`src/rtl/arb_pkg.sv`:
```
// arb_pkg: shared state type, requester count and one-hot helper for the arbiter
package arb_pkg;
  localparam int N_REQ = 4;
  typedef enum logic {IDLE, GRANT} state_t;
  function automatic logic [N_REQ-1:0] onehot(input logic [$clog2(N_REQ)-1:0] i);
    return N_REQ'(1) << i;
  endfunction
endpackage

```
`src/rtl/rr_pick.sv`:
```
// rr_pick: rotating-priority pick, first asserted request at or after ptr
module rr_pick import arb_pkg::*; #(
  parameter int N = N_REQ,
  localparam int PW = $clog2(N)
) (
  input  logic [N-1:0]  req,
  input  logic [PW-1:0] ptr,
  output logic [N-1:0]  win_onehot,
  output logic [PW-1:0] win_idx,
  output logic          any
);
  logic [N-1:0] rot, sel;
  always_comb begin
    rot = '0;
    win_onehot = '0;
    win_idx = '0;
    for (int k = 0; k < N; k++) rot[k] = req[(k + int'(ptr)) % N];
    sel = rot & (~rot + N'(1));
    for (int k = 0; k < N; k++) win_onehot[(k + int'(ptr)) % N] = sel[k];
    for (int k = 0; k < N; k++) if (win_onehot[k]) win_idx = PW'(k);
  end
  assign any = |req;
endmodule

```
`src/rtl/rr_arbiter4.sv`:
```
// rr_arbiter4: round-robin arbiter with held one-hot grant, release handshake
// and a watchdog that revokes grants held for TIMEOUT cycles
module rr_arbiter4 import arb_pkg::*; #(
  parameter int N = N_REQ,
  parameter int TIMEOUT = 16
) (
  input  logic         clk,
  input  logic         rst_n,
  input  logic [N-1:0] req,
  input  logic         done,
  output logic [N-1:0] gnt,
  output logic         busy,
  output logic         timeout
);
  localparam int PW = $clog2(N);
  localparam int CW = TIMEOUT > 0 ? $clog2(TIMEOUT + 1) : 1;
  state_t state, state_nxt;
  logic [PW-1:0] ptr, idx, win_idx;
  logic [N-1:0] win;
  logic [CW-1:0] cnt;
  logic any, wd, rel;
  rr_pick #(.N(N)) u_pick (.req(req), .ptr(ptr), .win_onehot(win), .win_idx(win_idx), .any(any));
  assign wd = TIMEOUT != 0 && cnt == CW'(TIMEOUT - 1);
  assign rel = state == GRANT && (done || !req[idx] || wd);
  always_ff @(posedge clk or negedge rst_n)
    if (!rst_n) state <= IDLE;
    else state <= state_nxt;
  always_comb
    state_nxt = state == IDLE ? (any ? GRANT : IDLE) : (rel ? IDLE : GRANT);
  always_ff @(posedge clk or negedge rst_n) begin
    if (!rst_n) begin
      gnt <= '0;
      ptr <= '0;
      idx <= '0;
      cnt <= '0;
      timeout <= 1'b0;
    end else begin
      timeout <= 1'b0;
      if (state == IDLE) begin
        gnt <= win;
        idx <= win_idx;
        cnt <= '0;
      end else if (rel) begin
        gnt <= '0;
        ptr <= idx == PW'(N - 1) ? '0 : idx + PW'(1);
        timeout <= wd;
      end else begin
        cnt <= cnt == CW'(TIMEOUT) ? cnt : cnt + CW'(1);
      end
    end
  end
  assign busy = |gnt;
endmodule
```
`config.mk`:
```
export PLATFORM = ihp-sg13g2
export DESIGN_NAME = rr_arbiter4
export DESIGN_NICKNAME = d
export VERILOG_FILES = /design/src/rtl/arb_pkg.sv /design/src/rtl/rr_pick.sv /design/src/rtl/rr_arbiter4.sv
export SDC_FILE = /design/constraint.sdc
export NUM_CORES = 1
export LEC_CHECK = 0
export BUFFER_PORTS_ARGS = -buffer_cell sg13g2_buf_4
export CORE_AREA = 22 22 85 88
export CTS_CLUSTER_DIAMETER = 50
export DETAILED_ROUTE_END_ITERATION = 10
export DIE_AREA = 0 0 107 110
export GPL_TIMING_DRIVEN = 0
export HOLD_SLACK_MARGIN = 0.02
export PLACE_DENSITY = 0.6
export SLEW_MARGIN = 20
export SYNTH_ARGS = -nofsm -noshare
export SYNTH_HDL_FRONTEND = slang
export SYNTH_HIERARCHICAL = 1
export SYNTH_SLANG_ARGS = --single-unit
```
`constraint.sdc`:
```
create_clock -name clk -period 3.3 [get_ports clk]
set_clock_uncertainty 0.2 [all_clocks]
set_input_delay 0.165 -clock clk [delete_from_list [all_inputs] [get_ports clk]]
set_output_delay 0.165 -clock clk [all_outputs]
set_load 0.02 [all_outputs]
```
==> out/summary.log, run 1 <==
qor: timing.report.final.hold_viol_count 0
qor: timing.max_fanout_violation_count 0
qor: logic_synthesis.yosysWarningCount 4
qor: detailed_routing.drt-pass1-iter-count 4
qor: logic_synthesis.largest_cells_by_area_after_synthesis sg13g2_dfrbpq_1, sg13g2_o21ai_1, sg13g2_nand2_1, sg13g2_a21oi_1, sg13g2_mux2_1
qor: setup_path.setup.reg_to_reg.worst_slack 1.91 ns
qor: timing.timing_max_transition_violations_final 0
qor: logic_synthesis.synth-seq-area-share 45.1%
qor: detailed_routing.routed_via_density 6.12
qor: timing.setup_violations 0
qor: timing.final.period_utilization 46.0%
qor: global_route.first_global_vias 898
qor: placement.placed_area 1850 µm²
qor: logic_synthesis.mappedNetlistArea 1630 µm²
qor: power_and_ir_drop.p_int 0.483 mW
qor: power_and_ir_drop.power_frac_clock 10.5%
qor: final_layout.post-route-cell-area 1920 µm²
qor: placement.place_inst 128
qor: clocking.tritoncts_clock_tree built
qor: floorplanning.effective_utilization_at_floorplan 40.3%
qor: logic_synthesis.synth_largest_area_cell sg13g2_dfrbpq_1
qor: power_and_ir_drop.power.combinational.fraction 39.1%
qor: detailed_routing.routed-via-count 826
qor: logic_synthesis.synth.net_count 116
qor: setup_path.critPathLaunchType primary input
qor: power_and_ir_drop.p_sw 0.207 mW
qor: setup_path.timing.reg2reg.worst_path_depth 7
qor: min_path.min_from req[3]
qor: floorplanning.fp.dieArea 11800 µm²
qor: timing.min_period 1.52 ns
qor: timing.maxClockFrequency 659 MHz
qor: clocking.clock_sinks 15
qor: power_and_ir_drop.powerDensity 359 nW/µm²
qor: clocking.clk_path_buf_depth 2
qor: setup_path.cp.required 3.16 ns
qor: min_path.worstHoldEndpoint gnt[3]
qor: floorplanning.floorplan.die.height 110 µm
qor: final_layout.syn2layout_area_growth 17.9%
qor: floorplanning.design.portCount 13
qor: final_layout.final_cell_mix sg13g2_dfrbpq_1, sg13g2_buf_4, sg13g2_nand2_1
qor: global_route.largest_net_degree_at_the_start_of_global_routing 9
qor: clocking.cts.htree.levels 2
qor: final_layout.postLayoutCoreUtil 47.6%
qor: global_route.initial_antenna_violation_count 0
qor: final_layout.final_nets 143
qor: floorplanning.cell_row_count 17
qor: power_and_ir_drop.power.switching_fraction 30.0%
qor: setup_path.worst_r2r_startpoint idx[1]
qor: floorplanning.design.core.area 4040 µm²
qor: setup_path.setup.worst_path.class in -> reg
qor: placement.io_buffers 12
qor: min_path.min_path_type in -> reg
qor: logic_synthesis.post_synthesis_area_per_instance 14.9 µm²
qor: min_path.hold_depth 5
qor: timing.relSlewSlack 88.8%
qor: setup_path.crit_path_max_fanout 8
qor: logic_synthesis.synth.ff_latch_count 15
qor: timing.worstMarginPinSlew 0.282 ns
qor: placement.gp_routability_congestion 0.471
qor: global_route.grt_overflow_total 0
qor: power_and_ir_drop.leakage 142 nW
qor: placement.pre_cts_ws 1.91 ns
qor: logic_synthesis.yosys.area.top_type_share 45.1%
qor: setup_path.cp.arrival 1.38 ns
qor: detailed_routing.post_drt_wl_per_cell 22.8 µm
qor: setup_path.cp-end-kind flip-flop
qor: final_layout.n_fill_cell 244
qor: timing.rsz0062_at_grt no
qor: final_layout.antenna_cells 0
qor: logic_synthesis.ys_types 25
qor: global_route.grt_pass1_wl 5300 µm
qor: logic_synthesis.postSynthCellCount 109
qor: power_and_ir_drop.ir_drop 2.26 mV
qor: clocking.cts_root_buf sg13g2_buf_2
qor: clocking.clk_pin_slew 0.05 ns
qor: placement.place.detailed.hpwl 2340 µm
qor: timing.postLayoutSetupSlackWorst 1.78 ns
qor: detailed_routing.drtIter0Drc 55
qor: clocking.cts.repair.resized 0
qor: clocking.cts_made_buffers 5
qor: setup_path.timing.rr.end ptr[0]
qor: floorplanning.dieWidth 107 µm
qor: clocking.clock_latency_on_the_worst_skew_pair 0.19 ns
qor: setup_path.crit_path_start req[1]
qor: run_status.outcome completed
qor: detailed_routing.finalWirelength 3080 µm
qor: floorplanning.well_tap_count 0
qor: power_and_ir_drop.total_power 0.690 mW
qor: final_layout.finish.cell_count_without_fillers 135
qor: detailed_routing.detail_route.drc_violations 0
qor: detailed_routing.ant_nets 0
qor: global_route.total_track_usage 4.18%
qor: timing.tns 0 ns
qor: flow_run.max_cap_violations 0
qor: final_layout.final_layout_size_suffix_gt1_share 16.3%
qor: timing.holdWs 0.0578 ns
qor: power_and_ir_drop.p_seq_share 50.4%
qor: final_layout.layout_commonest_cell sg13g2_dfrbpq_1
[routing by layer]
layer	vias up	track usage (%)	wire (µm)	share of wire (%)
Metal1	440	-	-	-
Metal2	371	10.0	1670	54
Metal3	15	6.91	1370	44
Metal4	0	0.123	45	1.5
Metal5	-	0	0	0
[critical path, cell delays in order]
cell and delay (ns):
sg13g2_dlygate4sd3_1 0.37, sg13g2_buf_4 0.09, sg13g2_mux2_1 0.12, sg13g2_a22oi_1 0.09, sg13g2_buf_4 0.12, sg13g2_buf_1 0.15
sg13g2_or2_1 0.11, sg13g2_buf_4 0.10, sg13g2_a221oi_1 0.07
[registers in the layout, summed over array words and instances (netlist names)]
signal   count
cnt          5
gnt          4
idx          2
ptr          2
state        1
timeout      1
[kinds of logic after synthesis]
logic type	share of synthesized area, %
mux	5.57
xor+xnor	0.891
compound gates	18.8
simple gates	24.3
flops	45.1
buf+inv	5.35
[power groups by stage]
stage / Sequential [mW] / Combinational [mW] / Clock (mW)
floorplan: 0.364 / 0.162 / 0
global placement: 0.364 / 0.238 / 0
detailed placement: 0.353 / 0.268 / 0
CTS: 0.348 / 0.272 / 0.0757
global route: 0.352 / 0.302 / 0.0821
finish: 0.348 / 0.270 / 0.0722
[synth_stat cells, drive strengths merged]
master / instances
nand4: 2
nor2b: 4
o21ai: 13
nor4: 1
or2: 2
a22oi: 3
nand2b: 4
nor2: 10
nand2: 14
a221oi: 3
or4: 1
a21o: 1
dfrbpq: 15
or3: 3
buf: 4
mux2: 5
nor3: 2
inv: 8
and2: 2
xor2: 1
a21oi: 11
[worst max path at each step]
stage	slack, ns	cells after the start	endpoint
4_1_cts	1.80	9	ptr[0]
3_3_place_gp	2.05	5	ptr[0]
2_1_floorplan	2.15	6	ptr[0]
3_5_place_dp	1.91	7	ptr[0]
5_1_grt	1.73	9	gnt[3]
6_report	1.78	9	ptr[0]
[final cells by class]
cell class	count	area (µm²)	share of cell area, %
multi-input cells	82	807	42.0
flip-flops and latches	15	735	38.2
repair buffers	20	241	12.6
clock buffers	5	45.4	2.36
plain buffers	4	43.5	2.27
inverters	8	43.5	2.27
clock inverters	1	5.44	0.283
[what timing repair did]
action,4_1_cts,5_1_grt
setup buffers,0,0
endpoints found under the hold margin,1,0
hold buffers,1,0
Power figures use the tool's default switching activity.
==> inputs of run 2 (changes only) <==
PLACE_DENSITY = 0.62   (was 0.6)
clock period = 1.3 ns   (was 3.3 ns; I/O delays follow)
==> out/summary.log, run 2 (synthesized netlist as in run 1, its figures left out) <==
qor: run_status.outcome completed
qor: setup_path.setup.worst_path.class reg -> reg
qor: placement.gp_routability_congestion 0.464
qor: final_layout.top_register cnt
qor: clocking.clock_latency_on_the_worst_skew_pair 0.19 ns
qor: timing.timing_max_transition_violations_final 0
qor: floorplanning.floorplan.die.height 110 µm
qor: min_path.hold_depth 6
qor: setup_path.crit_path_start idx[1]
qor: setup_path.cp.required 1.15 ns
qor: placement.pre_cts_ws -0.0950 ns
qor: setup_path.critical-path-top-cell-by-count sg13g2_buf_4
qor: clocking.clk_pin_slew 0.05 ns
qor: final_layout.final_layout_size_suffix_gt1_share 18.9%
qor: final_layout.layout_commonest_cell sg13g2_buf_4
qor: detailed_routing.routed-wl-metal4 49 µm
qor: final_layout.antenna_cells 0
qor: setup_path.timing.rr.end ptr[0]
qor: min_path.worstHoldEndpoint gnt[3]
qor: timing.worstMarginPinSlew 0.243 ns
qor: final_layout.largest_register_ffs 5
qor: placement.io_buffers 12
qor: floorplanning.well_tap_count 0
qor: final_layout.post-route-cell-area 2040 µm²
qor: final_layout.finish.cell_count_without_fillers 143
qor: clocking.cts_made_buffers 5
qor: detailed_routing.drtIter0Drc 38
qor: setup_path.critPathSlowestCell sg13g2_dfrbpq_2
qor: power_and_ir_drop.powerDensity 889 nW/µm²
qor: floorplanning.effective_utilization_at_floorplan 40.3%
qor: global_route.total_track_usage 4.20%
qor: detailed_routing.detailroute.wirelength.metal3 1340 µm
qor: timing.final.period_utilization 95.6%
qor: flow_run.max_cap_violations 0
qor: floorplanning.design.portCount 13
qor: final_layout.largestRegisters cnt (5), gnt (4)
qor: power_and_ir_drop.ir_drop 2.87 mV
qor: final_layout.postLayoutCoreUtil 50.4%
qor: setup_path.setup.reg_to_reg.worst_slack 0.06 ns
qor: timing.rsz0062_at_grt no
qor: detailed_routing.post_drt_wl_per_cell 22.5 µm
qor: placement.placed_area 1850 µm²
qor: detailed_routing.finalWirelength 3220 µm
qor: timing.max_fanout_violation_count 0
qor: placement.place.detailed.hpwl 2340 µm
qor: setup_path.timing.reg2reg.worst_path_depth 7
qor: detailed_routing.routed_via_density 6.08
qor: detailed_routing.ant_nets 0
qor: global_route.first_global_vias 874
qor: final_layout.final_nets 151
qor: timing.maxClockFrequency 804 MHz
qor: power_and_ir_drop.leakage 135 nW
qor: min_path.min_from req[2]
qor: timing.report.final.hold_viol_count 0
qor: clocking.clock_sinks 15
qor: floorplanning.design.core.area 4040 µm²
qor: timing.relSlewSlack 90.3%
qor: floorplanning.fp.dieArea 11800 µm²
qor: timing.min_period 1.24 ns
qor: detailed_routing.detail_route.drc_violations 0
qor: setup_path.cp.arrival 1.10 ns
qor: final_layout.final_cell_mix sg13g2_buf_4, sg13g2_nand2_1, sg13g2_dfrbpq_1
qor: detailed_routing.metal2Wirelength 1820 µm
qor: global_route.grt_pass1_wl 5330 µm
qor: setup_path.critPathLaunchType flip-flop
qor: clocking.cts.htree.levels 2
qor: floorplanning.cell_row_count 17
qor: detailed_routing.routed-via-count 870
qor: timing.postLayoutSetupSlackWorst 0.0567 ns
qor: detailed_routing.drt-pass1-iter-count 4
qor: global_route.grt_overflow_total 0
qor: clocking.tritoncts_clock_tree built
qor: setup_path.cp-end-kind flip-flop
qor: floorplanning.dieWidth 107 µm
qor: clocking.cts_root_buf sg13g2_buf_2
qor: placement.place_inst 128
qor: setup_path.crit_path_max_fanout 8
qor: global_route.initial_antenna_violation_count 0
qor: min_path.min_path_type in -> reg
qor: timing.setup_violations 0
qor: timing.holdWs 0.0337 ns
qor: global_route.largest_net_degree_at_the_start_of_global_routing 9
qor: final_layout.syn2layout_area_growth 24.9%
qor: setup_path.max_stage_delay 0.21 ns
qor: setup_path.worst_r2r_startpoint idx[1]
qor: clocking.clk_path_buf_depth 2
qor: setup_path.crit_path_cell_trace mux2_1, a22oi_1, buf_4, buf_8, or2_1, buf_4, a221oi_1
-- run 2: layer usage --
metal / track usage [%] / part of all wire (%) / vias up
Metal1: - / - / 461
Metal4: 0 / 1.5 / 0
Metal2: 10.8 / 57 / 393
Metal5: 0 / 0 / -
Metal3: 6.43 / 42 / 16
-- run 2: metrics by stage --
step | total power, mW | setup TNS [ns]
final | 1.81 | 0
after global routing | 1.92 | 0
after CTS | 1.78 | 0
after detailed placement | 1.57 | -0.537
after global placement | 1.53 | 0
after floorplan | 1.34 | 0
-- run 2: what timing repair did --
action                                  in CTS  in global routing
setup buffers                                0                  5
hold buffers                                 4                  0
endpoints found under the setup margin      11                 11
gates resized for setup                      4                  2
pin swaps                                    0                  3
hold endpoints to repair                     5                  0
-- run 2: worst max-delay path by stage --
stage / end / slack, ns
2_1_floorplan: ptr[0] / 0.15
3_3_place_gp: ptr[0] / 0.07
3_5_place_dp: ptr[0] / -0.1
4_1_cts: ptr[0] / 0.005
5_1_grt: ptr[0] / 0.003
6_report: ptr[0] / 0.06
-- run 2: cell type report --
cell class / instances / area (µm²)
Sequential cell: 15 / 737
Clock inverter: 1 / 5.44
Multi-Input combinational cell: 82 / 807
Inverter: 8 / 43.5
Clock buffer: 5 / 45.4
Fill cell: 248 / 2000
Timing Repair Buffer: 28 / 354
Buffer: 4 / 43.5
-- run 2: worst max-delay path, delay by kind of cell, from the launching register on --
family	cells	cell delay (ns)
mux	1	0.15
simple gates	1	0.10
buf+inv	3	0.26
flops	1	0.21
compound gates	2	0.20
-- run 2: power breakdown --
| part | internal [mW] | total [mW] | switching (mW) |
|---|---|---|---|
| Sequential | 0.819 | 0.885 | 0.0656 |
| Combinational | 0.372 | 0.735 | 0.363 |
| Clock | 0.0784 | 0.189 | 0.111 |
==> inputs of run 3 (changes only) <==
PLACE_DENSITY = unset   (was 0.62)
PLACE_DENSITY_LB_ADDON = 0.2   (was unset)
==> out/summary.log, run 3 (synthesized netlist as in run 1, its figures left out) <==
qor: run_status.outcome completed
qor: timing.report.final.hold_viol_count 0
qor: final_layout.antenna_cells 0
qor: floorplanning.effective_utilization_at_floorplan 40.3%
qor: detailed_routing.post_drt_wl_per_cell 23.0 µm
qor: detailed_routing.detail_route.drc_violations 0
qor: setup_path.endpoint gnt[3]
qor: setup_path.timing.reg2reg.worst_path_depth 7
qor: timing.min_period 1.24 ns
qor: setup_path.critPathLaunchType flip-flop
qor: setup_path.cp-end-kind flip-flop
qor: detailed_routing.drtIter0Drc 95
qor: final_layout.finish.cell_count_without_fillers 144
qor: floorplanning.design.portCount 13
qor: timing.timing_max_transition_violations_final 0
qor: detailed_routing.routed_via_density 6.18
qor: timing.holdWs 0.0294 ns
qor: floorplanning.design.core.area 4040 µm²
qor: setup_path.setup.worst_path.class reg -> reg
qor: timing.maxClockFrequency 805 MHz
qor: final_layout.largestRegisters cnt (5), gnt (4)
qor: global_route.initial_antenna_violation_count 0
qor: final_layout.final_cell_mix sg13g2_buf_4, sg13g2_nand2_1, sg13g2_o21ai_1, sg13g2_dfrbpq_1, sg13g2_a21oi_1
qor: setup_path.crit_path_cell_trace mux2_1, a22oi_1, buf_4, buf_8, or2_1, buf_4, o21ai_1
qor: global_route.first_global_vias 929
qor: detailed_routing.routed-via-count 890
qor: floorplanning.floorplan.die.height 110 µm
qor: clocking.clk_pin_slew 0.05 ns
qor: clocking.cts_made_buffers 5
qor: final_layout.top_register cnt
qor: global_route.largest_net_degree_at_the_start_of_global_routing 9
qor: min_path.min_path_type in -> reg
qor: timing.worstMarginPinSlew 0.253 ns
qor: clocking.clock_latency_on_the_worst_skew_pair 0.19 ns
qor: timing.final.period_utilization 95.6%
qor: final_layout.final_layout_size_suffix_gt1_share 20.8%
qor: timing.max_fanout_violation_count 0
qor: final_layout.n_fill_cell 237
qor: setup_path.critPathSlowestCell sg13g2_dfrbpq_2
qor: min_path.hold_depth 6
qor: final_layout.final_nets 152
qor: power_and_ir_drop.powerDensity 888 nW/µm²
qor: setup_path.worst_r2r_startpoint idx[1]
qor: setup_path.cp.arrival 1.10 ns
qor: detailed_routing.finalWirelength 3310 µm
qor: detailed_routing.ant_nets 0
qor: placement.io_buffers 12
qor: setup_path.max_stage_delay 0.21 ns
qor: global_route.grt_pass1_wl 5590 µm
qor: flow_run.max_cap_violations 0
qor: timing.setup_violations 0
qor: timing.tns 0 ns
qor: clocking.cts.htree.levels 2
qor: timing.relSlewSlack 89.9%
qor: final_layout.postLayoutCoreUtil 50.8%
qor: clocking.clk_path_buf_depth 2
qor: placement.gp_routability_congestion 0.466
qor: power_and_ir_drop.leakage 136 nW
qor: setup_path.timing.rr.end gnt[3]
qor: final_layout.largest_register_ffs 5
qor: clocking.tritoncts_clock_tree built
qor: clocking.cts_root_buf sg13g2_buf_2
qor: setup_path.critical-path-top-cell-by-count sg13g2_buf_4
qor: floorplanning.well_tap_count 0
qor: floorplanning.fp.dieArea 11800 µm²
qor: clocking.clock_sinks 15
qor: setup_path.cp.required 1.16 ns
qor: setup_path.crit_path_max_fanout 8
qor: floorplanning.cell_row_count 17
qor: placement.place_inst 128
qor: setup_path.setup.reg_to_reg.worst_slack 0.06 ns
qor: power_and_ir_drop.ir_drop 5.58 mV
qor: placement.place.detailed.hpwl 2360 µm
qor: final_layout.syn2layout_area_growth 26.1%
qor: global_route.total_track_usage 4.36%
qor: floorplanning.dieWidth 107 µm
qor: detailed_routing.drt-pass1-iter-count 4
qor: global_route.grt_overflow_total 0
qor: min_path.min_from req[3]
qor: setup_path.crit_path_start idx[1]
## run 3: cell types whose count changed in the layout (fill, tap and decap cells not counted), sizes merged
cell,before,now
dlygate4sd3,4,5
## run 3: how the worst min path moves through the flow
stage,end
after floorplan,cnt[0]
after global placement,timeout
after detailed placement,timeout
after CTS,gnt[1]
after global routing,gnt[2]
final,gnt[2]
## run 3: critical path, delay by kind of cell, from the launching register on
kind            cells  cell delay (ns)
mux                 1             0.18
compound gates      2             0.16
simple gates        1             0.07
buf+inv             3             0.29
flops               1             0.21
## run 3: timing repair
action                                 in CTS  in global routing
hold buffers                                5                  0
setup buffers                               0                  5
setup endpoints to repair                  10                  9
gates resized for setup                     5                  4
endpoints found under the hold margin       6                  0
pin swaps                                   0                  2
## run 3: cell type report
class | instances | area, µm² | share of cell area, %
Multi-Input combinational cell | 82 | 811 | 39.5
Sequential cell | 15 | 738 | 36.0
Timing Repair Buffer | 29 | 365 | 17.8
Clock buffer | 5 | 45.4 | 2.21
Inverter | 8 | 45.4 | 2.21
Buffer | 4 | 43.5 | 2.12
Clock inverter | 1 | 5.44 | 0.265
## run 3: power by group
part | internal (mW) | switching, mW
clock network | 0.0783 | 0.106
registers | 0.823 | 0.0679
logic | 0.382 | 0.368
total | 1.28 | 0.542
## run 3: per-layer routing
metal	part of all wire (%)	wire, µm	up-vias	track usage (%)
Metal1	-	-	465	-
Metal2	53	1770	389	11.1
Metal3	43	1420	36	6.82
Metal4	3.8	126	0	0
Metal5	0	0	-	0
## run 3: metrics by stage
step                      cell area, µm²  total power [mW]  setup slack [ns]
after floorplan                     1630              1.34             0.152
after global placement              1800              1.53            0.0589
after detailed placement            1850              1.57           -0.0762
after CTS                           2000              1.79            0.0126
after global routing                2050              1.93         -0.000476
final                               2050              1.82            0.0573
